==> src/rtl/spi_pkg.sv <==
// Shared definitions for the SPI transaction controller: state encoding and
// frame field widths.
package spi_pkg;

   localparam int ADDR_BITS_DEF = 7;
   localparam int DATA_BITS_DEF = 8;
   localparam int CNT_W_DEF     = 4;
   localparam int HDR_BITS_DEF  = ADDR_BITS_DEF + 1;

   typedef enum logic [2:0] {
      IDLE         = 3'd0,
      GET_ADDR     = 3'd1,
      GOT_ADDR     = 3'd2,
      READ_LOAD    = 3'd3,
      READ_SHIFT   = 3'd4,
      WRITE_SHIFT  = 3'd5,
      WRITE_COMMIT = 3'd6,
      DONE         = 3'd7
   } spi_state_e;

endpackage

==> src/rtl/spi_bit_counter.sv <==
// Bit counter for header/data phases: synchronous clear, increment enable and
// a terminal-count flag raised on the increment that reaches the limit.
module spi_bit_counter #(
   parameter int CNT_W = 4
) (
   input  logic             clk,
   input  logic             reset,
   input  logic             clr_i,
   input  logic             inc_i,
   input  logic [CNT_W-1:0] limit_i,
   output logic             tc_o
);

   logic [CNT_W-1:0] cnt_q;
   logic [CNT_W-1:0] cnt_d;
   logic [CNT_W-1:0] cnt_plus;

   assign cnt_plus = cnt_q + CNT_W'(1);
   assign tc_o     = inc_i && (cnt_plus == limit_i);

   always_comb begin
      cnt_d = cnt_q;
      if (clr_i) begin
         cnt_d = '0;
      end else if (inc_i) begin
         cnt_d = cnt_plus;
      end
   end

   always_ff @(posedge clk or posedge reset) begin
      if (reset) begin
         cnt_q <= '0;
      end else begin
         cnt_q <= cnt_d;
      end
   end

endmodule

==> src/rtl/spi_fsm.sv <==
// SPI transaction controller: frames a CS-delimited transaction into header,
// then a write commit or a read load/shift-out, with Moore enables.
//
// state        | meaning
// IDLE         | waiting for cs_n low
// GET_ADDR     | counting header bits on sclk rising edges
// GOT_ADDR     | latch address, capture R/W bit (1 clk)
// READ_LOAD    | parallel-load memory word into shift register (1 clk)
// READ_SHIFT   | drive MISO, counting falling edges
// WRITE_SHIFT  | counting data bits on rising edges
// WRITE_COMMIT | write shifted data to memory (1 clk)
// DONE         | frame complete, wait for cs_n high
module spi_fsm
   import spi_pkg::*;
#(
   parameter int ADDR_BITS = ADDR_BITS_DEF,
   parameter int DATA_BITS = DATA_BITS_DEF,
   parameter int CNT_W     = CNT_W_DEF
) (
   input  logic clk,
   input  logic reset,
   input  logic cs_n,
   input  logic sclk_posedge,
   input  logic sclk_negedge,
   input  logic sr_lsb,
   output logic addr_we,
   output logic dm_we,
   output logic sr_we,
   output logic miso_buff,
   output logic busy
);

   localparam logic [CNT_W-1:0] HDR_LIMIT  = CNT_W'(ADDR_BITS + 1);
   localparam logic [CNT_W-1:0] DATA_LIMIT = CNT_W'(DATA_BITS);

   spi_state_e       state_q;
   spi_state_e       state_d;
   logic             rw_q;
   logic             rw_d;
   logic             cnt_clr;
   logic             cnt_inc;
   logic             cnt_tc;
   logic             data_edge;
   logic [CNT_W-1:0] cnt_limit;

   spi_bit_counter #(
      .CNT_W (CNT_W)
   ) u_bit_counter (
      .clk     (clk),
      .reset   (reset),
      .clr_i   (cnt_clr),
      .inc_i   (cnt_inc),
      .limit_i (cnt_limit),
      .tc_o    (cnt_tc)
   );

   // Edge qualification kept apart from next-state logic so the counter's
   // terminal flag never feeds back into its own enable.
   always_comb begin
      data_edge = rw_q ? sclk_negedge : sclk_posedge;
      cnt_inc   = 1'b0;
      cnt_limit = HDR_LIMIT;
      case (state_q)
         GET_ADDR: begin
            cnt_inc = sclk_posedge;
         end
         READ_SHIFT, WRITE_SHIFT: begin
            cnt_inc   = data_edge;
            cnt_limit = DATA_LIMIT;
         end
         default: begin
            cnt_inc = 1'b0;
         end
      endcase
      if (cs_n) begin
         cnt_inc = 1'b0;
      end
   end

   always_comb begin
      state_d = state_q;
      rw_d    = rw_q;
      cnt_clr = 1'b0;
      case (state_q)
         IDLE: begin
            cnt_clr = 1'b1;
            if (!cs_n) begin
               state_d = GET_ADDR;
            end
         end
         GET_ADDR: begin
            if (cnt_tc) begin
               state_d = GOT_ADDR;
            end
         end
         GOT_ADDR: begin
            rw_d    = sr_lsb;
            state_d = sr_lsb ? READ_LOAD : WRITE_SHIFT;
         end
         READ_LOAD: begin
            state_d = READ_SHIFT;
         end
         READ_SHIFT: begin
            if (cnt_tc) begin
               state_d = DONE;
            end
         end
         WRITE_SHIFT: begin
            if (cnt_tc) begin
               state_d = WRITE_COMMIT;
            end
         end
         WRITE_COMMIT: begin
            state_d = DONE;
         end
         DONE: begin
            if (cs_n) begin
               state_d = IDLE;
            end
         end
         default: begin
            state_d = IDLE;
         end
      endcase
      // Chip-select release wins over everything; an unfinished write is dropped.
      if (cs_n && (state_q != IDLE)) begin
         state_d = IDLE;
      end
      if (state_d != state_q) begin
         cnt_clr = 1'b1;
      end
   end

   always_ff @(posedge clk or posedge reset) begin
      if (reset) begin
         state_q <= IDLE;
         rw_q    <= 1'b0;
      end else begin
         state_q <= state_d;
         rw_q    <= rw_d;
      end
   end

   assign addr_we   = (state_q == GOT_ADDR);
   assign sr_we     = (state_q == READ_LOAD);
   assign miso_buff = (state_q == READ_SHIFT);
   assign dm_we     = (state_q == WRITE_COMMIT);
   assign busy      = (state_q != IDLE);

endmodule

==> config.mk <==
export PLATFORM = ihp-sg13g2
export DESIGN_NAME = spi_fsm
export DESIGN_NICKNAME = d
export VERILOG_FILES = /design/src/rtl/spi_pkg.sv /design/src/rtl/spi_bit_counter.sv /design/src/rtl/spi_fsm.sv
export SDC_FILE = /design/constraint.sdc
export NUM_CORES = 1
export LEC_CHECK = 0
export BUFFER_PORTS_ARGS = -buffer_cell sg13g2_buf_2
export CAP_MARGIN = 20
export CORE_AREA = 18 18 81 84
export CTS_BUF_LIST = sg13g2_buf_8
export CTS_CLUSTER_DIAMETER = 200
export DETAILED_ROUTE_END_ITERATION = 8
export DIE_AREA = 0 0 99 102
export MAX_ROUTING_LAYER = Metal4
export SKIP_LAST_GASP = 1
export SLEW_MARGIN = 30
export SYNTH_ARGS = -nofsm -noshare
export SYNTH_HDL_FRONTEND = slang
export SYNTH_SLANG_ARGS = --single-unit
==> constraint.sdc <==
create_clock -name clk -period 1.7 [get_ports clk]
set_input_delay 0.17 -clock clk [delete_from_list [all_inputs] [get_ports clk]]
set_output_delay 0.17 -clock clk [all_outputs]
set_load 0.05 [all_outputs]
==> flow_summary.yaml, run 1 <==
run_status:
  status: "complete, no violations"
worst_setup_path:
  crit_buf_inv: 1
  worstPathArrival_ps: 1020
  required_ps: 1700
  path_delay_family: "simple AND/OR/NAND/NOR gates"
  criticalPathCategory: "register to register"
  cp_slowest_stage_delay_ps: 190
  cp-end-kind: "register"
  cp_max_fo: 8
  start_kind: "register"
  slowest_stage: "dfrbpq_1"
  cp_cell_sequence: "buf_1 -> nor2_1 -> nand3_1 -> a21oi_1 -> mux2_1"
grt:
  overflow: 0
  antenna_found_initial: 0
  grt_pass1_vias: 479
  grt_max_degree: 9
  grt_pass1_wl_um: 2820
  grt_use_total: 0.0367
detailed_routing:
  remaining_drc_errors: 0
  drtPass1Iterations: 3
  wire_per_inst_um: 22.0
  drt-total-wl_um: 1590
  antenna_left: 0
  viasPerCell: 5.92
  drt-initial-drc-count: 32
  num_vias: 426
clock_tree:
  cts.repair.resized: 0
  path_clk_slew_ps: 20
  cts_buffers: 3
  cts_tree: "done"
  clk_path_buf_depth: 2
  cts.sinks: 8
  cts_hold_buf: 0
  clock_latency_ps: 120
  htreeDepth: 1
  clock-root-buffer: "buf_8"
  postCtsSetupRepairBufs: 0
timing:
  rsz0062_at_grt: "false"
  timing.final.crit_period_ps: 1020
  max_slew_margin: 0.905
  finClkSkew_ps: 1.41
  setup_violations: 0
  hold_viol: 0
  period_share: 0.601
  fanout_violations: 0
  worst_pin_slew_ps: 238
  slew_violations: 0
  max_freq_mhz: 978
  tns_ps: 0
  timing.final.ws_setup_ps: 678
place:
  dpl.cell_count: 69
  place_hpwl_um: 1210
  dp_slack_ps: 702
  gp_congestion: 0.611
  port_buffers: 10
  placed_cell_area_um2: 962
job:
  cap_violations: 0
cells_and_area:
  fin_cells: 72
  nFillCells: 278
  area_growth_pct: 17.6
  drive_gt1_frac: 0.208
  antennaDiodeCount: 0
  nets: 80
  post-route-cell-area_um2: 1030
floorplanning:
  die_x_um: 99
  tap_cells: 0
  start_util: 0.219
  core_area_um2: 4010
  row_count: 17
  ios: 11
  die-area_um2: 10100
  die_y_um: 102
power:
  intPower_w: 0.000400
  p_sw_w: 0.0000671
  p_per_area_nw_per_um2: 453
  p_comb_frac: 0.055
  p_seq_frac: 0.558
  finalPower_w: 0.000467
  clkPwrFrac: 0.387
  sw_frac_of_total: 0.144
  ir_drop_v: 0.00196
  power_leakage_nw: 191
yosys:
  yosysTopAreaCellShare: 0.446
  synth_common_cells: "8 x dfrbpq_1, 8 x inv_1, 8 x nor2_1"
  yosysTopAreaCell: "dfrbpq_1"
  synth_cell_types: 19
  syn_avg_cell_area_um2: 14.9
  synth_area_leaders: "dfrbpq_1 45%, mux2_1 8.3%, nor2_1 6.6%"
  ys.flop_type: "dfrbpq_1"
  synthCells: 59
  ys_seq_area_frac: 0.446
  synth_seq_cells: 8
  syn-num-nets: 65
  ys.warnings.count: 1
  netlist_area_um2: 878
hold_path:
  holdCritPathClass: "input pin to register"
[cell type report]
class,instances,area (µm²),share of cell area
clock buffer,3,70.8,0.0685
inverter,8,43.5,0.0422
multi-input combinational,42,428,0.415
sequential,8,392,0.380
timing repair buffer,11,98.0,0.0949
[routing by layer]
metal | share of wire | vias to the layer above | track usage | wire (µm)
Metal3 | 0.46 | 4 | 0.0412 | 733
Metal2 | 0.51 | 192 | 0.0677 | 804
Metal1 | - | 230 | - | -
Metal5 | 0 | - | - | 0
Metal4 | 0.031 | 0 | 0 | 49
[metrics by stage]
stage / hold slack [ps] / utilization
after CTS: 226 / 0.257
final: 229 / 0.257
after floorplan: 226 / -
after global routing: 242 / 0.257
after global placement: 271 / 0.240
after detailed placement: 266 / 0.240
[path summary, 6_finish.rpt]
| path | from | end | slack, ps | cells after the start |
|---|---|---|---|---|
| setup / recovery | state_q[2] | u_bit_counter.cnt_q[2] | 680 | 5 |
| hold / removal | cs_n | state_q[2] | 230 | 2 |
| setup reg to reg | state_q[2] | u_bit_counter.cnt_q[2] | 680 | 5 |
| hold reg to reg | u_bit_counter.cnt_q[3] | u_bit_counter.cnt_q[3] | 270 | 2 |
| max in group asynchronous | reset | state_q[2] | 1230 | 2 |
| min in group asynchronous | reset | rw_q | 450 | 2 |
[power groups by stage]
stage	Combinational [W]	Clock, W	Sequential (W)
2_1_floorplan	0.0000164	0	0.000262
3_3_place_gp	0.0000259	0	0.000263
3_5_place_dp	0.0000255	0	0.000263
4_1_cts	0.0000258	0.000186	0.000261
5_1_grt	0.0000281	0.000193	0.000261
6_report	0.0000258	0.000181	0.000261
[layout by cell type, fill, tap and decap left out]
master and count:
a21oi_1 5, a21oi_2 1, a221oi_1 1, a22oi_1 1, and2_1 1, and3_1 2
buf_1 1, buf_2 10, buf_8 3, dfrbpq_1 8, inv_1 8, mux2_1 4
mux2_2 1, nand2_1 4, nand2b_1 3, nand3_1 3, nor2_1 8, nor2b_1 2
nor3_1 4, nor4_1 1, or2_1 1
[flip-flops by register name, indices dropped and copies added (netlist names)]
register / cells
rw_q: 1
state_q: 3
u_bit_counter.cnt_q: 4
[kinds of logic (layout without fill, tap and decap cells)]
logic type / count (synthesis) / in the layout / share of synthesized area
simple gates: 29 / 29 / 0.285
compound gates: 8 / 8 / 0.0971
mux: 5 / 5 / 0.105
buf+inv: 9 / 22 / 0.0661
flops: 8 / 8 / 0.446
Power figures use the tool's default switching activity.
==> inputs of run 2 (changes only) <==
clock period = 0.8 ns   (was 1.7 ns; I/O delays follow)
==> run 2 against run 1 <==
Net effect: final area up 41%; final cell count up 39%; largest cell class unchanged; utilization up 10 points; the run now ends with setup timing unresolved; highest routed layer unchanged; routed wire length up 35%; largest power group unchanged; critical path depth unchanged; sequential cell count unchanged; maximum frequency up 17%.
==> flow_summary.yaml, run 2 (synthesis results as in run 1) <==
cells_and_area:
  area_growth_pct: 65.3
  nets: 107
  largest_register_ffs: 4
  final_cell_mix: "21 x buf_1, 11 x buf_8, 7 x inv_1, 7 x buf_2, 5 x nor2_2"
  drive_gt1_frac: 0.430
  antennaDiodeCount: 0
  top_regs: "u_bit_counter.cnt_q x4, state_q x3, rw_q x1"
  layout_commonest_cell: "buf_1"
  regMostFlops: "u_bit_counter.cnt_q"
detailed_routing:
  remaining_drc_errors: 0
  drtPass1Iterations: 4
  drt-total-wl_um: 2140
  viasPerCell: 5.55
  antenna_left: 0
  wire_per_inst_um: 21.4
  num_vias: 555
  drt-initial-drc-count: 25
timing:
  timing.final.ws_setup_ps: -73.6
  max_slew_margin: 0.910
  hold_viol: 0
  worst_pin_slew_ps: 225
  period_share: 1.09
  rsz0062_at_grt: "true"
  fanout_violations: 0
  slew_violations: 0
  timing.final.crit_period_ps: 874
  max_freq_mhz: 1140
  finClkSkew_ps: 1.46
  setup_violations: 11
floorplanning:
  die_x_um: 99
  row_count: 17
  die_y_um: 102
  core_area_um2: 4010
  die-area_um2: 10100
  tap_cells: 0
  ios: 11
  start_util: 0.219
clock_tree:
  path_clk_slew_ps: 20
  cts.sinks: 8
  clock_latency_ps: 120
  clock-root-buffer: "buf_8"
  cts_tree: "done"
  clk_path_buf_depth: 2
  htreeDepth: 1
  cts_buffers: 3
worst_setup_path:
  criticalPathCategory: "register to register"
  worstPathArrival_ps: 880
  start_kind: "register"
  r2r_setup_slack_ps: -70
  cp_max_fo: 3
  cp-end-kind: "register"
  required_ps: 810
power:
  p_per_area_nw_per_um2: 714
  ir_drop_v: 0.00466
  power_leakage_nw: 170
  finalPower_w: 0.00104
grt:
  grt_pass1_vias: 532
  grt_max_degree: 9
  overflow: 0
  antenna_found_initial: 0
  grt_use_total: 0.0400
  grt_pass1_wl_um: 3120
place:
  place_hpwl_um: 1460
  gp_congestion: 0.580
  dp_slack_ps: -74.5
  port_buffers: 10
run_status:
  violations: "setup timing"
  status: "complete, but fails checks"
hold_path:
  holdCritPathClass: "input pin to register"
job:
  cap_violations: 0
run 2: repair_timing:
| item | in CTS | in global routing |
|---|---|---|
| gates resized for setup | 12 | 18 |
| setup buffers | 2 | 5 |
| pin swaps | 5 | 9 |
| hold buffers | 0 | 0 |
| hold endpoints to repair | 0 | 0 |
| endpoints found under the setup margin | 12 | 12 |
run 2: final cells by class:
type                       count  area, µm²
clock buffer                   3       70.8
clock inverter                 1       5.44
timing repair buffer          38        434
fill                         265       2560
multi-input combinational     42        495
sequential                     8        399
inverter                       8       47.2
run 2: where the power goes:
group / internal [W] / total, W / switching [W]
registers: 0.000553 / 0.000557 / 0.00000372
logic: 0.0000523 / 0.0000959 / 0.0000436
clock network: 0.000279 / 0.000383 / 0.000104
run 2: critical path, cell delays in order (launching register included):
cell,delay (ps)
dfrbpq_2,180
mux2_2,140
nand3_1,90
buf_4,110
a21oi_2,80
mux2_1,160
run 2: metrics by stage:
stage	hold slack [ps]	instance area [µm²]	utilization	TNS [ps]	std cells
4_1_cts	177	1300	0.325	-493	95
3_3_place_gp	266	1140	0.285	-168	89
6_report	176	1450	0.362	-542	100
5_1_grt	182	1450	0.362	-1110	100
3_5_place_dp	272	1140	0.285	-251	89
2_1_floorplan	136	904	-	-133	59
run 2: routing by layer:
| metal | vias up | wire, µm | GRT usage |
|---|---|---|---|
| Metal4 | 0 | 141 | 0 |
| Metal3 | 25 | 861 | 0.0446 |
| Metal1 | 286 | - | - |
| Metal5 | - | 0 | - |
| Metal2 | 244 | 1140 | 0.0743 |
run 2: path summary, 6_finish.rpt:
| check | start | end | cells past startpoint |
|---|---|---|---|
| min | sr_lsb | rw_q | 2 |
| min in group asynchronous | reset | state_q[0] | 2 |
| min reg2reg | u_bit_counter.cnt_q[3] | u_bit_counter.cnt_q[3] | 2 |
| max reg2reg | rw_q | u_bit_counter.cnt_q[1] | 5 |
| max in group asynchronous | reset | rw_q | 2 |
| max | rw_q | u_bit_counter.cnt_q[1] | 5 |
==> inputs of run 3 (changes only) <==
clock period = 1.1 ns   (was 0.8 ns; I/O delays follow)
==> run 3 against run 2 <==
Net effect: the flow now finishes without violations; highest routed layer unchanged; largest power group unchanged; critical path depth is 1 lower; via count fell by 22%; hold slack improved by 1.3 ps; combinational power shrank 57%; final area down 29%; critical endpoint is now u_bit_counter.cnt_q[2]; sequential power down 27%.
==> flow_summary.yaml, run 3 (synthesis results as in run 1) <==
run_status:
  status: "complete, no violations"
job:
  cap_violations: 0
timing:
  hold_viol: 0
  setup_violations: 0
  max_freq_mhz: 997
  period_share: 0.912
  whs_ps: 177
  timing.final.crit_period_ps: 1000
  worst_pin_slew_ps: 231
  slew_violations: 0
  fanout_violations: 0
  tns_ps: 0
  max_slew_margin: 0.908
  rsz0062_at_grt: "false"
  finClkSkew_ps: 0.176
floorplanning:
  core_area_um2: 4010
  ios: 11
  tap_cells: 0
  die_y_um: 102
  row_count: 17
  die-area_um2: 10100
  start_util: 0.219
  die_x_um: 99
worst_setup_path:
  cp_slowest_stage_delay_ps: 210
  cp_max_fo: 5
  required_ps: 1100
  cp-end-kind: "register"
  reg2reg_from: "state_q[0]"
  r2r_setup_slack_ps: 100
  start_kind: "register"
  worstPathArrival_ps: 1010
  reg2reg_depth: 4
  r2r-end: "u_bit_counter.cnt_q[2]"
  criticalPathCategory: "register to register"
  slowest_stage: "dfrbpq_1"
  cp_cell_sequence: "nor2b_1 -> nand3_1 -> a21oi_1 -> mux2_1"
cells_and_area:
  final_core_util: 0.257
  post-route-cell-area_um2: 1030
  nFillCells: 284
  layout_commonest_cell: "buf_2"
  area_growth_pct: 17.6
  regMostFlops: "u_bit_counter.cnt_q"
  top_regs: "u_bit_counter.cnt_q x4, state_q x3, rw_q x1"
  largest_register_ffs: 4
  final_cell_mix: "10 x buf_2, 8 x inv_1, 8 x nor2_1, 8 x dfrbpq_1, 5 x a21oi_1"
  nets: 80
  antennaDiodeCount: 0
  drive_gt1_frac: 0.208
hold_path:
  worstHoldEndpoint: "state_q[1]"
  holdCritPathClass: "input pin to register"
  hold_depth: 2
  worst_hold_startpoint: "cs_n"
clock_tree:
  cts.repair.resized: 0
  htreeDepth: 1
  cts_hold_buf: 0
  path_clk_slew_ps: 20
  cts_tree: "done"
  clock-root-buffer: "buf_8"
  cts.sinks: 8
  clk_path_buf_depth: 2
  clock_latency_ps: 120
  cts_buffers: 3
  postCtsSetupRepairBufs: 0
detailed_routing:
  drt-total-wl_um: 1700
  drtPass1Iterations: 4
  wire_per_inst_um: 23.7
  viasPerCell: 6.04
  num_vias: 435
  drt-initial-drc-count: 29
  antenna_left: 0
  remaining_drc_errors: 0
place:
  gp_congestion: 0.610
  port_buffers: 10
  place_hpwl_um: 1350
  placed_cell_area_um2: 962
power:
  finalPower_w: 0.000721
  p_per_area_nw_per_um2: 698
  power_leakage_nw: 189
  ir_drop_v: 0.00218
grt:
  overflow: 0
  antenna_found_initial: 0
  grt_max_degree: 9
  grt_use_total: 0.0373
  grt_pass1_wl_um: 2890
  grt_pass1_vias: 474
-- run 3: cell count changes in the layout (fill, tap and decap cells not counted), moves of 3 or more --
cell	change
nand2_1	+3
nand2_2	-3
nor2_2	-5
nor2_1	+5
buf_1	-20
dfrbpq_2	-4
dfrbpq_1	+4
buf_2	+3
buf_8	-8
-- run 3: layout make-up --
class | count | area, µm² | share of cell area
multi-input combinational | 42 | 428 | 0.415
sequential | 8 | 392 | 0.380
timing repair buffer | 11 | 98.0 | 0.0949
clock buffer | 3 | 70.8 | 0.0685
inverter | 8 | 43.5 | 0.0422
-- run 3: layer usage --
metal | GRT usage | up-vias | wire [µm] | part of all wire
Metal5 | - | - | 0 | 0
Metal3 | 0.0420 | 6 | 810 | 0.48
Metal1 | - | 232 | - | -
Metal4 | 0 | 0 | 44 | 0.026
Metal2 | 0.0686 | 197 | 850 | 0.50
-- run 3: stage by stage --
stage / std cells / worst slack (ps)
finish: 72 / 96.5
global route: 72 / 3.79
CTS: 72 / 114
detailed placement: 69 / 128
global placement: 69 / 148
floorplan: 59 / 58.7
-- run 3: critical path, delay by kind of cell, from the launching register on --
kind             cells  cell delay (ps)
AO/OA/AOI/OAI        1              120
multiplexers         1              170
flip-flops           1              210
AND/OR/NAND/NOR      2              370
-- run 3: how the worst max path moves through the flow --
stage / start / endpoint / slack (ps) / cells after the start
after global placement: state_q[0] / u_bit_counter.cnt_q[2] / 150 / 4
after CTS: state_q[0] / u_bit_counter.cnt_q[2] / 110 / 4
after global routing: state_q[0] / u_bit_counter.cnt_q[2] / 4 / 4
after detailed placement: state_q[0] / u_bit_counter.cnt_q[2] / 130 / 4
after floorplan: state_q[1] / rw_q / 60 / 3
final: state_q[0] / u_bit_counter.cnt_q[2] / 100 / 4
-- run 3: report_power, final --
| part | switching (W) | internal (W) |
|---|---|---|
| logic | 0.0000224 | 0.0000184 |
| clock network | 0.0000760 | 0.000200 |
| registers | 0.00000376 | 0.000400 |
| total | 0.000102 | 0.000618 |
